<file path="src/rtl/wb_keypad_pkg.sv">
// wb_keypad_pkg: register offsets, KEYDATA/STATUS bit positions and debouncer states
package wb_keypad_pkg;
    localparam logic [7:0] ADR_CTRL    = 8'h00;
    localparam logic [7:0] ADR_STATUS  = 8'h04;
    localparam logic [7:0] ADR_KEYDATA = 8'h08;
    localparam logic [7:0] ADR_SCANDIV = 8'h0C;
    localparam int KD_VALID = 8;
    localparam int KD_REL   = 9;
    localparam int ST_OVF   = 1;
    typedef enum logic [1:0] {IDLE, PRESS_CHK, HELD, REL_CHK} deb_state_t;
endpackage

</file>
<file path="src/rtl/keypad_event_fifo.sv">
// keypad_event_fifo: synchronous event FIFO with count and sticky overflow flag
module keypad_event_fifo #(
    parameter int WIDTH = 9,
    parameter int DEPTH = 8
) (
    input  logic                     clk,
    input  logic                     reset,
    input  logic                     push,
    input  logic                     pop,
    input  logic                     clr_ovf,
    input  logic [WIDTH-1:0]         din,
    output logic [WIDTH-1:0]         dout,
    output logic                     full,
    output logic                     empty,
    output logic                     overflow,
    output logic [$clog2(DEPTH):0]   count
);
    localparam int AW = $clog2(DEPTH);
    logic [WIDTH-1:0] mem [DEPTH];
    logic [AW-1:0] wptr, rptr;
    logic do_push, do_pop;
    assign empty   = count == '0;
    assign full    = count == (AW+1)'(DEPTH);
    assign do_pop  = pop && !empty;
    // a pop in the same cycle frees the slot, so a push into a full FIFO still lands
    assign do_push = push && (!full || do_pop);
    assign dout    = mem[rptr];
    always_ff @(posedge clk) begin
        if (do_push) mem[wptr] <= din;
    end
    always_ff @(posedge clk) begin
        if (reset) begin
            wptr     <= '0;
            rptr     <= '0;
            count    <= '0;
            overflow <= 1'b0;
        end else begin
            wptr     <= wptr + AW'(do_push);
            rptr     <= rptr + AW'(do_pop);
            count    <= count + (AW+1)'(do_push) - (AW+1)'(do_pop);
            overflow <= (push && !do_push) ? 1'b1 : clr_ovf ? 1'b0 : overflow;
        end
    end
endmodule

</file>
<file path="src/rtl/wb_keypad_scan.sv">
// wb_keypad_scan: Wishbone matrix keypad scanner with debouncer and event FIFO.
// Define KEYPAD_RELEASE_EVT_EN to also queue key-release events.
module wb_keypad_scan import wb_keypad_pkg::*; #(
    parameter int ROWS         = 4,
    parameter int COLS         = 4,
    parameter int SCAN_DIV_RST = 50000,
    parameter int DEBOUNCE     = 3,
    parameter int FIFO_DEPTH   = 8
) (
    input  logic             clk,
    input  logic             reset,
    input  logic             wb_stb_i,
    input  logic             wb_cyc_i,
    output logic             wb_ack_o,
    input  logic             wb_we_i,
    input  logic [31:0]      wb_adr_i,
    input  logic [3:0]       wb_sel_i,
    input  logic [31:0]      wb_dat_i,
    output logic [31:0]      wb_dat_o,
    output logic             intr,
    input  logic [ROWS-1:0]  row_in,
    output logic [COLS-1:0]  col_out
);
`ifdef KEYPAD_RELEASE_EVT_EN
    localparam logic REL_EN = 1'b1;
`else
    localparam logic REL_EN = 1'b0;
`endif
    localparam int CW = COLS > 1 ? $clog2(COLS) : 1;
    localparam int FW = $clog2(FIFO_DEPTH) + 1;
    localparam logic [3:0] DB = 4'(DEBOUNCE);
    logic ack, bus_req, wr, fifo_pop, fifo_push, empty, full, overflow, en, last, frame_done;
    logic have, f_have, c_hit, push, rel;
    logic [1:0] ctrl;
    logic [7:0] adr, best, f_best, c_code, cand, ncand;
    logic [19:0] scandiv, div_cnt;
    logic [CW-1:0] col;
    logic [ROWS-1:0] row_s1, row_s;
    logic [3:0] cnt, ncnt;
    logic [8:0] fifo_din, fifo_dout;
    logic [FW-1:0] count;
    logic [31:0] rd_data;
    deb_state_t state, nstate;
    logic unused;
    assign unused   = ^{wb_sel_i, wb_adr_i[31:8], wb_dat_i[31:20]};
    assign adr      = wb_adr_i[7:0];
    assign bus_req  = wb_stb_i && wb_cyc_i;
    assign wb_ack_o = bus_req && ack;
    assign wr       = wb_ack_o && wb_we_i;
    // pop only when the captured read data actually carried an entry
    assign fifo_pop = wb_ack_o && !wb_we_i && adr == ADR_KEYDATA && wb_dat_o[KD_VALID];
    assign rd_data  = adr == ADR_CTRL    ? {30'd0, ctrl} :
                      adr == ADR_STATUS  ? {16'd0, 8'(count), 6'd0, overflow, !empty} :
                      adr == ADR_KEYDATA ? (empty ? 32'd0 : {22'd0, fifo_dout[8], 1'b1, fifo_dout[7:0]}) :
                      adr == ADR_SCANDIV ? {12'd0, scandiv} : 32'd0;
    always_ff @(posedge clk) begin
        if (reset) begin
            ack      <= 1'b0;
            wb_dat_o <= '0;
            ctrl     <= '0;
            scandiv  <= 20'(SCAN_DIV_RST);
            intr     <= 1'b0;
        end else begin
            ack      <= bus_req && !ack;
            wb_dat_o <= (bus_req && !ack) ? rd_data : '0;
            if (wr && adr == ADR_CTRL) ctrl <= wb_dat_i[1:0];
            if (wr && adr == ADR_SCANDIV) scandiv <= wb_dat_i[19:0] == '0 ? 20'd1 : wb_dat_i[19:0];
            intr     <= ctrl[1] && !empty;
        end
    end
    assign en         = ctrl[0];
    assign col_out    = en ? ~(COLS'(1) << col) : '1;
    assign last       = div_cnt >= scandiv - 20'd1;
    assign frame_done = en && last && col == CW'(COLS - 1);
    always_ff @(posedge clk) begin
        row_s1 <= reset ? '1 : row_in;
        row_s  <= reset ? '1 : row_s1;
    end
    always_comb begin
        c_hit  = 1'b0;
        c_code = '0;
        for (int r = ROWS - 1; r >= 0; r--)
            if (!row_s[r]) begin
                c_hit  = 1'b1;
                c_code = 8'(r * COLS) + 8'(col);
            end
        f_have = have || c_hit;
        f_best = (c_hit && (!have || c_code < best)) ? c_code : best;
    end
    always_ff @(posedge clk) begin
        if (reset || !en) begin
            div_cnt <= '0;
            col     <= '0;
            have    <= 1'b0;
            best    <= '0;
        end else if (last) begin
            div_cnt <= '0;
            col     <= col == CW'(COLS - 1) ? '0 : col + 1'b1;
            have    <= frame_done ? 1'b0 : f_have;
            best    <= frame_done ? '0 : f_best;
        end else begin
            div_cnt <= div_cnt + 20'd1;
        end
    end
    always_ff @(posedge clk) begin
        if (reset || !en) begin
            state <= IDLE;
            cnt   <= '0;
            cand  <= '0;
        end else begin
            state <= nstate;
            cnt   <= ncnt;
            cand  <= ncand;
        end
    end
    always_comb begin
        nstate = state;
        ncnt   = cnt;
        ncand  = cand;
        push   = 1'b0;
        rel    = 1'b0;
        if (frame_done)
            case (state)
                IDLE: if (f_have) begin
                    ncand  = f_best;
                    ncnt   = 4'd1;
                    push   = DB == 4'd1;
                    nstate = DB == 4'd1 ? HELD : PRESS_CHK;
                end
                PRESS_CHK: if (f_have && f_best == cand) begin
                    ncnt   = cnt + 4'd1;
                    push   = ncnt == DB;
                    nstate = ncnt == DB ? HELD : PRESS_CHK;
                end else nstate = IDLE;
                HELD: if (!f_have) begin
                    ncnt   = 4'd1;
                    rel    = DB == 4'd1;
                    nstate = DB == 4'd1 ? IDLE : REL_CHK;
                end
                default: if (f_have && f_best == cand) nstate = HELD;
                else begin
                    ncnt   = cnt + 4'd1;
                    rel    = ncnt == DB;
                    nstate = ncnt == DB ? IDLE : REL_CHK;
                end
            endcase
    end
    assign fifo_push = push || (rel && REL_EN);
    assign fifo_din  = {rel && REL_EN, ncand};
    keypad_event_fifo #(.WIDTH(9), .DEPTH(FIFO_DEPTH)) u_fifo (
        .clk(clk), .reset(reset), .push(fifo_push), .pop(fifo_pop),
        .clr_ovf(wr && adr == ADR_STATUS && wb_dat_i[ST_OVF]), .din(fifo_din),
        .dout(fifo_dout), .full(full), .empty(empty), .overflow(overflow), .count(count)
    );
endmodule
</file>
<file path="config.mk">
export PLATFORM = asap7
export DESIGN_NAME = wb_keypad_scan
export DESIGN_NICKNAME = d
export VERILOG_FILES = /design/src/rtl/wb_keypad_pkg.sv /design/src/rtl/keypad_event_fifo.sv /design/src/rtl/wb_keypad_scan.sv
export SDC_FILE = /design/constraint.sdc
export NUM_CORES = 1
export LEC_CHECK = 0
export BUFFER_PORTS_ARGS = -buffer_cell BUFx4_ASAP7_75t_R
export CAP_MARGIN = 40
export CORE_MARGIN = 2.5
export CORE_UTILIZATION = 54
export CORNER = WC
export DETAILED_ROUTE_END_ITERATION = 8
export PLACE_DENSITY = 0.77
export SYNTH_ARGS = -nofsm -noshare
export SYNTH_HDL_FRONTEND = slang
export SYNTH_SLANG_ARGS = --single-unit
</file>
<file path="constraint.sdc">
# times in ps, capacitances in fF
create_clock -name clk -period 760 [get_ports clk]
set_input_delay 190 -clock clk [delete_from_list [all_inputs] [get_ports clk]]
set_output_delay 190 -clock clk [all_outputs]
set_load 0.5 [all_outputs]
</file>
# ---- Yosys cells after proc, flatten, opt, wreduce, memory -nomap -nowiden
# Memory sizes are Yosys's and may differ from the RTL's. A register that Yosys moved wholly into a read port is not among the register bits.
# Cells that the tools add are included.
dict set report word_totals {
  register_bits 108
  mem_bits_rw 64
  input_bits 77
  output_inout_bits 38
  word_cells 133
  mem_count 1
}
dict set report classes {
  addsub 11
  order_cmp 2
  n_eq_ne 13
  n_shift 1
  muxes 42
  bitwise 2
  reduce_logical 41
}
# name words width rd rd_clocked_by_memory_dff write_ports line_no
set memory_table {}
lappend memory_table {u_fifo.mem 8 8 1 1 1 keypad_event_fifo.sv:19} ;# logic [WIDTH-1:0] mem [DEPTH];
# cell n
set ops {}
lappend ops {{$mux W8} 8}
lappend ops {{$mux W20} 3}
lappend ops {{$add A20 B1 Y20 const B} 1}
lappend ops {{$ge A20 B20 Y1} 1}
lappend ops {{$logic_not A20 Y1} 1}
lappend ops {{$mux W4} 5}
lappend ops {{$sub A20 B1 Y20 const B} 1}
lappend ops {{$logic_and A1 B1 Y1} 19}
lappend ops {{$eq A8 B4 Y1 const B} 2}
lappend ops {{$mux W2} 8}
lappend ops {{$mux W1} 12}
lappend ops {{$mux W12} 1}
lappend ops {{$pmux W4 S3} 1}
lappend ops {{$add A4 B2 Y5 const A} 2}
lappend ops {{$mux W10} 1}
lappend ops {{$eq A8 B3 Y1 const B} 1}
lappend ops {{$eq A8 B8 Y1} 1}
lappend ops {{$logic_not A8 Y1} 1}
lappend ops {{$lt A8 B8 Y1} 1}
lappend ops {{$logic_not A1 Y1} 7}
lappend ops {{$add A3 B1 Y3} 2}
lappend ops {{$ne A2 B2 Y1 const B} 3}
lappend ops {{$pmux W2 S3} 1}
lappend ops {{$mux W5} 1}
lappend ops {{other kinds (23)} 28}

# ---- Depth between registers and ports, before layout
# Gate-level depths: netlist of run 1.
dict set report depth {
  word_depth 18
  ltp_mapped 17
  ltp_nobuf 15
}

# ---- Hierarchy
# From an unflattened synthesis of run 1, not the netlist that was laid out.
dict set report unflattened {
  hier_cells 1223
  hier_area_um2 150.218
}
# mod instances cells_each area_per_inst_um2 seq_area_each_um2
set by_module_without_submodules {}
lappend by_module_without_submodules {wb_keypad_scan 1 729 88.690 28.285}
lappend by_module_without_submodules {keypad_event_fifo 1 494 61.528 24.203}

# ---- Worst setup path after synthesis of run 1
# Ideal clock, no wire load.
dict set report synth_path {
  path_type {register to register}
  start {reg scandiv[4]}
  end {reg u_fifo.count[2]}
  setup_ps 28.2
  arrival_time_ps 815.0
  t_required_ps 731.8
  path_slack_ps -83.3
  path_stages_with_launch 17
  n_path_buf 3
  synth_period_minus_slack_ps 843.3
  path_cell_list {DFFHQNx1 -> AND5x2 -> BUFx3 -> AND5x1 -> XNOR2x2 -> AOI22x1 -> AND4x1 -> OA21x2 -> AOI21x1 -> OA21x2 -> BUFx2 -> BUFx2 -> OR3x1 -> FAx1 -> XNOR2x2 -> XNOR2x2 -> AND2x2}
}
dict set report synth_via {
  elab_chain_cells 8
}
# element line_no
set synth_lines {}
lappend synth_lines {{start, declared} wb_keypad_scan.sv:36} ;# logic [19:0] scandiv, div_cnt;
lappend synth_lines {{start signal, assigned} wb_keypad_scan.sv:61} ;# scandiv <= 20'(SCAN_DIV_RST);
lappend synth_lines {{start signal, assigned} wb_keypad_scan.sv:67} ;# if (wr && adr == ADR_SCANDIV) scandiv <= wb_dat_i[19:0] == '0 ? 20'd1 : wb_dat_i[19:0];
lappend synth_lines {{$sub A20 B1 Y20} wb_keypad_scan.sv:73} ;# assign last = div_cnt >= scandiv - 20'd1;
lappend synth_lines {{$ge A20 B20 Y1} wb_keypad_scan.sv:73}
lappend synth_lines {{$logic_and A1 B1 Y1 (2 in series)} wb_keypad_scan.sv:74} ;# assign frame_done = en && last && col == CW'(COLS - 1);
lappend synth_lines {{$mux W1} wb_keypad_scan.sv:122} ;# if (frame_done)
lappend synth_lines {{$logic_and A1 B1 Y1} keypad_event_fifo.sv:26} ;# assign do_push = push && (!full || do_pop);
lappend synth_lines {{$add A4 B1 Y4} keypad_event_fifo.sv:40} ;# count <= count + (AW+1)'(do_push) - (AW+1)'(do_pop);
lappend synth_lines {{$sub A4 B1 Y4} keypad_event_fifo.sv:40}
lappend synth_lines {{end signal, assigned} keypad_event_fifo.sv:40}
lappend synth_lines {{end, declared} keypad_event_fifo.sv:16} ;# output logic [$clog2(DEPTH):0] count
# Every way passes these cells.
# A chain may end at the register's enable or synchronous reset.

# ---- Worst setup path after layout of run 1
dict set report layout_path {
  start {reg row_s[2]}
  end {mem u_fifo.mem[6][5] (netlist name)}
}
dict set report layout_via {
  elab_chain_cells 15
  elab_cells_between_ends 22
  cone_classes {order compare: 1; eq/ne: 1; mux: 15; reduce/logical: 5}
}
# element line_no
set layout_lines {}
lappend layout_lines {{start, declared} wb_keypad_scan.sv:38} ;# logic [ROWS-1:0] row_s1, row_s;
lappend layout_lines {{start signal, assigned} wb_keypad_scan.sv:77} ;# row_s <= reset ? '1 : row_s1;
lappend layout_lines {{$mux W8 (3 in series)} wb_keypad_scan.sv:83} ;# if (!row_s[r]) begin
lappend layout_lines {{$lt A8 B8 Y1} wb_keypad_scan.sv:88} ;# f_best = (c_hit && (!have || c_code < best)) ? c_code : best;
lappend layout_lines {{$logic_or A1 B1 Y1} wb_keypad_scan.sv:88}
lappend layout_lines {{$logic_and A1 B1 Y1} wb_keypad_scan.sv:88}
lappend layout_lines {{$mux W8} wb_keypad_scan.sv:88}
lappend layout_lines {{$eq A8 B8 Y1} wb_keypad_scan.sv:130} ;# PRESS_CHK: if (f_have && f_best == cand) begin
lappend layout_lines {{$logic_and A1 B1 Y1} wb_keypad_scan.sv:130}
lappend layout_lines {{$mux W1} wb_keypad_scan.sv:130}
lappend layout_lines {{$mux W1} --}
lappend layout_lines {{$mux W1} wb_keypad_scan.sv:122}
lappend layout_lines {{$logic_and A1 B1 Y1} keypad_event_fifo.sv:26}
lappend layout_lines {{$mux W1} keypad_event_fifo.sv:29} ;# if (do_push) mem[wptr] <= din;
lappend layout_lines {{$mux W1 (implied by the code)} keypad_event_fifo.sv:29}
lappend layout_lines {{end, declared} keypad_event_fifo.sv:19}
# Several ways; a longest one is shown, not always the timed one.

==> flow_summary.json, run 1 <==
{
  "run_status": "complete, but fails checks",
  "violations": "setup timing",
  "dr_wl_m3_mm": 1.37,
  "cp-end-kind": "flip-flop",
  "yosysWarnings": 1,
  "hpwl_mm": 2.08,
  "fmax_mhz": 1310,
  "routed_via_density": 7.30,
  "drive_gt1_share_pct": 38.7,
  "clk_latency_ps": 129,
  "critPathKind": "reg2reg",
  "r2r-end": "u_fifo.mem[6][5]$_DFFE_PP_",
  "grt_pass1_wl_mm": 4.30,
  "wl_m2_mm": 1.09,
  "yosys.area.top_type": "DFFHQNx1",
  "clock_sinks": 172,
  "r2r_start": "row_s[2]$_SDFF_PP1_",
  "coreArea_um2": 251,
  "clkTransAtPathRegs_ps": 28,
  "clockBufferDepth": 2,
  "yosysTopAreaCellShare_pct": 35.9,
  "r2r_slack_ps": -1,
  "final_util_pct": 63.1,
  "n_antenna_cell": 0,
  "rsz0062_at_grt": "true",
  "cp.required_ps": 865,
  "synth_most_common_cell": "DFFHQNx1",
  "cp_max_fo": 8,
  "drv_cap": 0,
  "gr-usage-all-layers_pct": 7.40,
  "yosys_most_used_dff": "DFFHQNx1",
  "cts-buffers-inserted": 17,
  "cts_hold_buf": 0,
  "arrival_ps": 866,
  "syn_inst": 1116,
  "nets": 1289,
  "critPathBufInv": 2,
  "area_growth_pct": 13.4,
  "min_delay_worst_endpoint": "row_s[1]$_SDFF_PP1_",
  "synth_common_cells": "172 x DFFHQNx1, 164 x NAND2x1, 119 x INVx1",
  "hold_path_depth": 1,
  "min_period_ps": 761,
  "root_buffer": "BUFx4",
  "htreeDepth": 4,
  "cp_cell_sequence": "OR2x2, OA21x2, OA211x2, AND3x1, OR4x1, XOR2x2, BUFx2, OR5x1, OR4x1, OR5x1, BUFx6f, NAND2x1, OA21x2",
  "fin_ws_ps": -1.29,
  "gp_congestion": 0.555,
  "hp-start": "row_s1[1]$_SDFF_PP1_",
  "p_per_area_nw_per_um2": 2660,
  "rows": 58,
  "synth_area_leaders": "DFFHQNx1 36%, NAND2x1 10%, OA21x2 6.0%",
  "antenna_left": 0,
  "synth.distinct_cells": 47,
  "synth_area_per_cell_um2": 0.125,
  "critPathLaunchType": "flip-flop",
  "drt_pass1_iterations": 4,
  "finalHoldViolations": 0,
  "grt_pass1_vias": 8808,
  "finalCritPeriodShare_pct": 100,
  "die_w_um": 21.1,
  "top_layer": "M5",
  "synthArstFlopShare_pct": 0,
  "cts_tree": "built",
  "drc": 0,
  "fillers": 1275,
  "grt_max_degree": 58,
  "cp_top_family": "simple AND/OR/NAND/NOR gates",
  "ys_ff_latch": 172,
  "io_buffers": 62,
  "grt_overflow": 0,
  "start_util_pct": 55.6,
  "ff2ff_path_depth": 13,
  "seq_area_frac_synth_pct": 35.9,
  "m4_length_um": 264,
  "synthesis.area_um2": 140,
  "worst_hold_path_type": "reg2reg",
  "num_vias": 9785,
  "p_leak_nw": 2350,
  "ios": 115,
  "dieArea_um2": 444,
  "clock_skew_ps": 10.8,
  "drt_first_iter_violations": 203,
  "max_slew_margin_pct": 17.3,
  "tightestPinTransition_ps": 265,
  "final-setup-viol-count": 1,
  "wl_per_cell_um": 2.08,
  "crit_slowest_cell": "OR5x1",
  "slew_viol_final": 0,
  "dieHeight_um": 21.1,
  "finalPower_mw": 0.422,
  "cpPeakStageDelay_ps": 92,
  "vdd_drop_max_mv": 1.90,
  "wl_mm": 2.78
}
-- worst register-to-register path: stages, from the launching register on --
cell and delay, ps:
DFFHQNx1 87, OR2x2 46, OA21x2 27, OA211x2 64, AND3x1 35, OR4x1 61, XOR2x2 50, BUFx2 33
OR5x1 65, OR4x1 73, OR5x1 93, BUFx6f 46, NAND2x1 25, OA21x2 34
-- cell usage in the layout, fill, tap and decap left out, drive strengths merged, types with 5 or more instances in the layout --
master	n
AND2	46
AND3	55
AND4	19
AND5	5
AO21	26
AO221	5
AO32	11
AOI21	8
AOI211	6
BUF	178
CKINVDC	11
DFFHQN	172
INV	124
NAND2	165
NAND3	5
NOR2	22
NOR3	5
OA21	82
OA211	59
OAI21	21
OAI22	7
OR2	26
OR3	65
OR4	18
OR5	13
TIELO	12
XNOR2	30
XOR2	8
-- cell families (layout without fill, tap and decap cells) --
group | count (synthesis) | after routing | synth area share, %
adder cells (fa/ha/maj) | 3 | 3 | 0.334
AO/OA/AOI/OAI | 242 | 242 | 20.1
XOR/XNOR | 38 | 38 | 4.37
buffers and inverters | 216 | 313 | 9.95
AND/OR/NAND/NOR | 444 | 444 | 29.3
flip-flops | 172 | 172 | 35.9
other | 1 | 12 | 0.0313
-- cell type report --
class	instances	area, um^2	area share [%]
clock buffers	17	3.37	2.13
clock inverters	15	4.18	2.64
inverters	120	5.26	3.32
multi-input cells	727	76.3	48.2
flip-flops and latches	172	50.2	31.7
well taps	116	3.38	2.14
tie cells	12	0.525	0.331
repair buffers	161	15.1	9.56
-- where the power goes --
part           switching (mW)  leakage [nW]  internal, mW
logic                 0.00901          1740       0.00981
registers            0.000300           497         0.211
clock network           0.102           110        0.0879
total                   0.111          2350         0.308
-- worst max path at each step --
stage / start / to / slack, ps / cells after the start
final: row_s[2]$_SDFF_PP1_ / u_fifo.mem[6][5]$_DFFE_PP_ / -1 / 13
after detailed placement: wb_adr_i[1] / u_fifo.count[2]$_SDFF_PP0_ / -41 / 13
after CTS: row_s[1]$_SDFF_PP1_ / u_fifo.count[2]$_SDFF_PP0_ / 3 / 16
after floorplan: scandiv[0]$_SDFFE_PP0P_ / u_fifo.count[2]$_SDFF_PP0_ / -44 / 14
after global routing: row_s[1]$_SDFF_PP1_ / u_fifo.mem[6][5]$_DFFE_PP_ / -16 / 13
after global placement: wb_adr_i[1] / u_fifo.count[2]$_SDFF_PP0_ / -34 / 13
-- sequential cells by signal, summed over array words and instances (netlist names) --
register         count
ack                  1
best                 8
cand                 8
cnt                  4
col                  2
ctrl                 2
div_cnt             20
have                 1
intr                 1
row_s                4
row_s1               4
scandiv             20
state                2
u_fifo.count         4
u_fifo.mem          64
u_fifo.overflow      1
u_fifo.rptr          3
u_fifo.wptr          3
wb_dat_o            20
-- what timing repair did --
| item | in CTS | in global routing |
|---|---|---|
| endpoints found under the hold margin | 0 | 0 |
| resized for setup | 1 | 4 |
| setup buffers | 6 | 7 |
| setup endpoints to repair | 24 | 62 |
| gates cloned | 0 | 2 |
| pin swaps | 6 | 10 |
-- layer usage --
metal / track usage (%) / up-vias
M2: 17.1 / 5303
M5: 1.28 / 0
M1: - / 3942
M7: 0 / -
M6: 0 / 0
M3: 15.4 / 500
M4: 1.87 / 40
-- stage by stage --
stage	cell area [um^2]	hold WS [ps]	cells	worst slack, ps	TNS [ps]
2_1_floorplan	141	67.4	1127	-43.9	-488
3_3_place_gp	149	67.8	1293	-34.2	-266
3_5_place_dp	149	68.2	1293	-41.4	-481
4_1_cts	157	61.2	1331	2.55	0
5_1_grt	158	64.1	1340	-16.1	-227
6_report	158	62.4	1340	-1.29	-1.29
No activity file was read; power rests on OpenSTA's default activity.
==> run 2, diff against run 1 <==
Settings changed: CORE_UTILIZATION 54 to 45, PLACE_DENSITY 0.77 to 0.66.
==> flow_summary.json, run 2 (synthesis gave the netlist of run 1 again) <==
{
  "drt_pass1_iterations": 4,
  "start_util_pct": 46.1,
  "final-setup-viol-count": 1,
  "htreeDepth": 4,
  "cp-end-kind": "flip-flop",
  "ios": 115,
  "cts_tree": "built",
  "cts-buffers-inserted": 17,
  "clock_sinks": 172,
  "clock_skew_ps": 10.2,
  "crit_slowest_cell": "DFFHQNx1",
  "slew_viol_final": 0,
  "vdd_drop_max_mv": 1.25,
  "gp_congestion": 0.558,
  "crit_start": "row_s[3]$_SDFF_PP1_",
  "drive_gt1_share_pct": 39.4,
  "ff2ff_path_depth": 13,
  "routed_via_density": 7.18,
  "p_leak_nw": 2380,
  "r2r_slack_ps": -0.09,
  "worst_hold_path_type": "reg2reg",
  "drc": 0,
  "area_growth_pct": 13.5,
  "max_slew_margin_pct": 28.8,
  "clockBufferDepth": 2,
  "fin_ws_ps": -0.0862,
  "gr-usage-all-layers_pct": 6.77,
  "design_area_um2": 159,
  "nets": 1291,
  "cp_max_fo": 8,
  "io_buffers": 62,
  "cpPeakStageDelay_ps": 92,
  "dieHeight_um": 22.6,
  "rows": 64,
  "placed_cell_area_um2": 149,
  "mostFrequentLayoutCell": "DFFHQNx1",
  "rsz0062_at_grt": "true",
  "final_util_pct": 52.3,
  "die_w_um": 22.6,
  "cp_cell_sequence": "OR2x2, OA21x2, OA211x2, AND3x1, OR4x1, XOR2x2, BUFx3, OR5x1, OR4x1, OR5x1, BUFx6f, NAND2x1, OA21x2",
  "root_buffer": "BUFx4",
  "wl_per_cell_um": 2.19,
  "grt_pass1_wl_mm": 4.45,
  "p_per_area_nw_per_um2": 2770,
  "clk_latency_ps": 131,
  "arrival_ps": 868,
  "violations": "setup timing",
  "critPathKind": "reg2reg",
  "grt_pass1_vias": 8673,
  "finalCritPeriodShare_pct": 100,
  "tightestPinTransition_ps": 228,
  "cp.required_ps": 868,
  "grt_max_degree": 36,
  "holdWs_ps": 62.2,
  "wl_mm": 2.97,
  "run_status": "complete, but fails checks",
  "grt_overflow": 0,
  "hpwl_mm": 2.18,
  "endpoint": "u_fifo.mem[2][5]$_DFFE_PP_",
  "n_antenna_cell": 0,
  "dieArea_um2": 512,
  "fmax_mhz": 1320,
  "finalHoldViolations": 0,
  "clkTransAtPathRegs_ps": 26,
  "antenna_left": 0,
  "min_period_ps": 760,
  "final_cell_mix": "171 x DFFHQNx1, 150 x NAND2x1, 119 x INVx1",
  "max_flop_register": "u_fifo.mem",
  "num_vias": 9726,
  "r2r_start": "row_s[3]$_SDFF_PP1_",
  "critPathLaunchType": "flip-flop",
  "drv_cap": 0,
  "drt_first_iter_violations": 120,
  "r2r-end": "u_fifo.mem[2][5]$_DFFE_PP_",
  "largest_reg_flops": 64,
  "coreArea_um2": 303
}
run 2: cell count changes in the layout (fill, tap and decap cells not counted), sizes merged:
cell / previous run / this run
BUF: 178 / 185
CKINVDC: 11 / 3
INV: 124 / 126
NAND2: 165 / 166
run 2: repair_timing:
item | in CTS | in global routing
pin swaps | 4 | 30
setup buffers | 8 | 8
resized for setup | 0 | 20
setup endpoints to repair | 33 | 62
gates cloned | 0 | 5
hold buffers | 0 | 0
run 2: how the worst min path moves through the flow:
stage / start / to / cells after the start
after floorplan: row_s1[0]$_SDFF_PP1_ / row_s[0]$_SDFF_PP1_ / 1
after global placement: row_s1[2]$_SDFF_PP1_ / row_s[2]$_SDFF_PP1_ / 1
after detailed placement: row_s1[0]$_SDFF_PP1_ / row_s[0]$_SDFF_PP1_ / 1
after CTS: row_s1[3]$_SDFF_PP1_ / row_s[3]$_SDFF_PP1_ / 1
after global routing: row_s1[3]$_SDFF_PP1_ / row_s[3]$_SDFF_PP1_ / 1
final: row_s1[3]$_SDFF_PP1_ / row_s[3]$_SDFF_PP1_ / 1
run 2: area by class of cell:
class	instances	area (um^2)
sequential	172	50.2
clock buffer	23	5.07
fill	1590	145
tie	12	0.525
inverter	120	5.26
timing repair buffer	162	15.3
clock inverter	9	1.65
tap	128	3.73
multi-input combinational	728	76.9
run 2: power breakdown:
group | switching [mW] | leakage (nW) | internal (mW)
registers | 0.000357 | 497 | 0.211
logic | 0.00907 | 1760 | 0.00999
clock network | 0.0885 | 124 | 0.118
total | 0.0979 | 2380 | 0.339
run 2: critical path, delay by kind of cell, from the launching register on:
kind,cells,cell delay [ps]
simple gates,7,390
buf+inv,2,79
compound gates,3,127
xor+xnor,1,49
flops,1,92
run 2: stage by stage:
step	setup slack, ps	total power, mW	cells	TNS, ps
6_report	-0.0862	0.439	1354	-0.0862
5_1_grt	-13.6	0.447	1354	-311
4_1_cts	0.410	0.440	1341	0
3_5_place_dp	-54.7	0.239	1301	-958
3_3_place_gp	-47.3	0.239	1301	-728
2_1_floorplan	-43.9	0.233	1127	-488
run 2: metal layers:
metal	global-route usage, %	wire, um
M7	0	0
M6	0	0
M5	1.22	46
M4	2.33	270
M3	13.3	1410
M2	15.9	1240
==> run 3, diff against run 2 <==
Settings changed: ABC_AREA set to 1, SKIP_LAST_GASP set to 1.
==> flow_summary.json, run 3 <==
{
  "run_status": "finished clean",
  "wl_mm": 3.04,
  "finalPower_mw": 0.426,
  "max_flop_register": "u_fifo.mem",
  "cts-buffers-inserted": 17,
  "start_util_pct": 45.7,
  "arrival_ps": 851,
  "final-setup-viol-count": 0,
  "tightestPinTransition_ps": 249,
  "synth_common_cells": "210 x INVx1, 172 x DFFHQNx1, 158 x OAI21x1",
  "dieArea_um2": 533,
  "finalCritPeriodShare_pct": 98.4,
  "ios": 115,
  "p_leak_nw": 2400,
  "largest_reg_flops": 64,
  "grt_pass1_wl_mm": 4.66,
  "p_comb_share_pct": 4.6,
  "ys_ff_latch": 172,
  "seq_area_frac_synth_pct": 34.1,
  "synth_area_leaders": "DFFHQNx1 34%, OAI21x1 13%, AO21x1 8.6%",
  "ff2ff_path_depth": 18,
  "dieHeight_um": 23.1,
  "p_per_area_nw_per_um2": 2540,
  "synth_most_common_cell": "INVx1",
  "drt_pass1_iterations": 4,
  "power_switching_mw": 0.0985,
  "coreArea_um2": 321,
  "yosysTopAreaCellShare_pct": 34.1,
  "critPathBufInv": 3,
  "yosys_most_used_dff": "DFFHQNx1",
  "critPathLaunchType": "flip-flop",
  "fillers": 1685,
  "slew_viol_final": 0,
  "htreeDepth": 4,
  "cpPeakStageDelay_ps": 95,
  "cp-end-kind": "flip-flop",
  "drive_gt1_share_pct": 22.9,
  "multi_input_area_um2": 82.6,
  "cp_max_fo": 9,
  "gp_congestion": 0.544,
  "cp_cell_sequence": "NAND2x2, NOR2x2, NAND2x2, NOR2x2, NAND3x2, NOR3x1, OAI21x1, INVx1, AOI21x1, OAI21x1, NOR2x1, AOI21x1, BUFx6f, NAND2x2, NOR2x1, AO21x1, BUFx6f, OAI21x1",
  "crit_slowest_cell": "DFFHQNx1",
  "area_growth_pct": 14.2,
  "worst_hold_path_type": "reg2reg",
  "clkTransAtPathRegs_ps": 27,
  "max_slew_margin_pct": 22.2,
  "grt_pass1_vias": 9327,
  "cp.required_ps": 863,
  "swShare_pct": 23.1,
  "clkPwrFrac_pct": 45.7,
  "hpwl_mm": 2.32,
  "cts_hold_buf": 0,
  "synthArstFlopShare_pct": 0,
  "num_vias": 10315,
  "fin_ws_ps": 12.3,
  "yosys.area.top_type": "DFFHQNx1",
  "die_w_um": 23.1,
  "antenna_left": 0,
  "n_antenna_cell": 0,
  "drc": 0,
  "synthesis.area_um2": 147,
  "fmax_mhz": 1340,
  "hold_path_depth": 1,
  "clock_sinks": 172,
  "pwr-share-seq_pct": 49.7,
  "clk_latency_ps": 130,
  "nets": 1441,
  "grt_max_degree": 34,
  "mostFrequentLayoutCell": "INVx1",
  "routed_via_density": 6.84,
  "clock_skew_ps": 9.47,
  "finalHoldViolations": 0,
  "vdd_drop_max_mv": 1.32,
  "critPathKind": "reg2reg",
  "clockBufferDepth": 2,
  "p_int_mw": 0.326,
  "cts_tree": "built",
  "post-place-ws_ps": -8.83,
  "io_buffers": 62,
  "rsz0062_at_grt": "true",
  "crit_cells": 18,
  "drt_first_iter_violations": 130,
  "rows": 66,
  "wl_per_cell_um": 2.02,
  "syn_inst": 1253,
  "cp_top_family": "simple AND/OR/NAND/NOR gates",
  "root_buffer": "BUFx4",
  "grt_overflow": 0,
  "final_cell_mix": "209 x INVx1, 172 x DFFHQNx1, 158 x OAI21x1",
  "drv_cap": 0,
  "yosysWarnings": 1,
  "synth.distinct_cells": 36,
  "gr-usage-all-layers_pct": 6.78,
  "min_period_ps": 748,
  "regArea_um2": 50.2,
  "synth_area_per_cell_um2": 0.117
}
-- run 3: power groups by stage --
| stage | Sequential [mW] | Clock (mW) | Combinational [mW] |
|---|---|---|---|
| after floorplan | 0.219 | 0 | 0.0136 |
| after global placement | 0.219 | 0 | 0.0191 |
| after detailed placement | 0.219 | 0 | 0.0192 |
| after CTS | 0.212 | 0.197 | 0.0194 |
| after global routing | 0.212 | 0.204 | 0.0207 |
| final | 0.212 | 0.195 | 0.0196 |
-- run 3: layout make-up --
cell class              count  area share, %
inverters                 211           5.54
repair buffers            153           8.91
tie cells                  12          0.313
multi-input cells         796           49.2
well taps                 132           2.29
clock buffers              23           2.77
flip-flops and latches    172           29.9
clock inverters             9           1.09
-- run 3: final timing paths --
check / start / to / slack [ps]
hold / removal: row_s1[1]$_SDFF_PP1_ / row_s[1]$_SDFF_PP1_ / 68
hold reg to reg: row_s1[1]$_SDFF_PP1_ / row_s[1]$_SDFF_PP1_ / 68
setup / recovery: scandiv[0]$_SDFFE_PP0P_ / u_fifo.mem[5][3]$_DFFE_PP_ / 12
setup reg to reg: scandiv[0]$_SDFFE_PP0P_ / u_fifo.mem[5][3]$_DFFE_PP_ / 12
-- run 3: per-layer routing --
layer / global-route usage (%) / vias up / routed length [um]
M4: 1.66 / 59 / 220
M1: - / 4245 / -
M7: 0 / - / 0
M2: 15.3 / 5607 / 1210
M5: 1.41 / 0 / 56
M3: 14.2 / 404 / 1550
M6: 0 / 0 / 0
-- run 3: through the flow --
step                      hold slack [ps]  std cells  TNS [ps]  util (%)  cell area [um^2]
after global routing                 70.2       1508     -1128      52.2               168
after CTS                            68.3       1487         0      51.3               165
after detailed placement             68.3       1451      -211      49.2               158
final                                68.0       1508         0      52.2               168
after global placement               67.6       1451         0      49.2               158
after floorplan                      67.4       1264      -934         -               149
-- run 3: kinds of logic (layout without fill, tap and decap cells) --
kind of cell / after synthesis / count (layout) / share of synthesized area (%)
compound gates: 408 / 408 / 29.2
simple gates: 368 / 369 / 24.3
buf+inv: 285 / 396 / 10.3
flops: 172 / 172 / 34.1
xor+xnor: 16 / 16 / 1.75
fa+ha+maj: 3 / 3 / 0.317
other cells: 1 / 12 / 0.0297
-- run 3: timing repair --
action / CTS / global route
pin swaps: 5 / 33
setup endpoints to repair: 54 / 80
resized for setup: 1 / 26
setup buffers: 3 / 17
cloned: 1 / 4
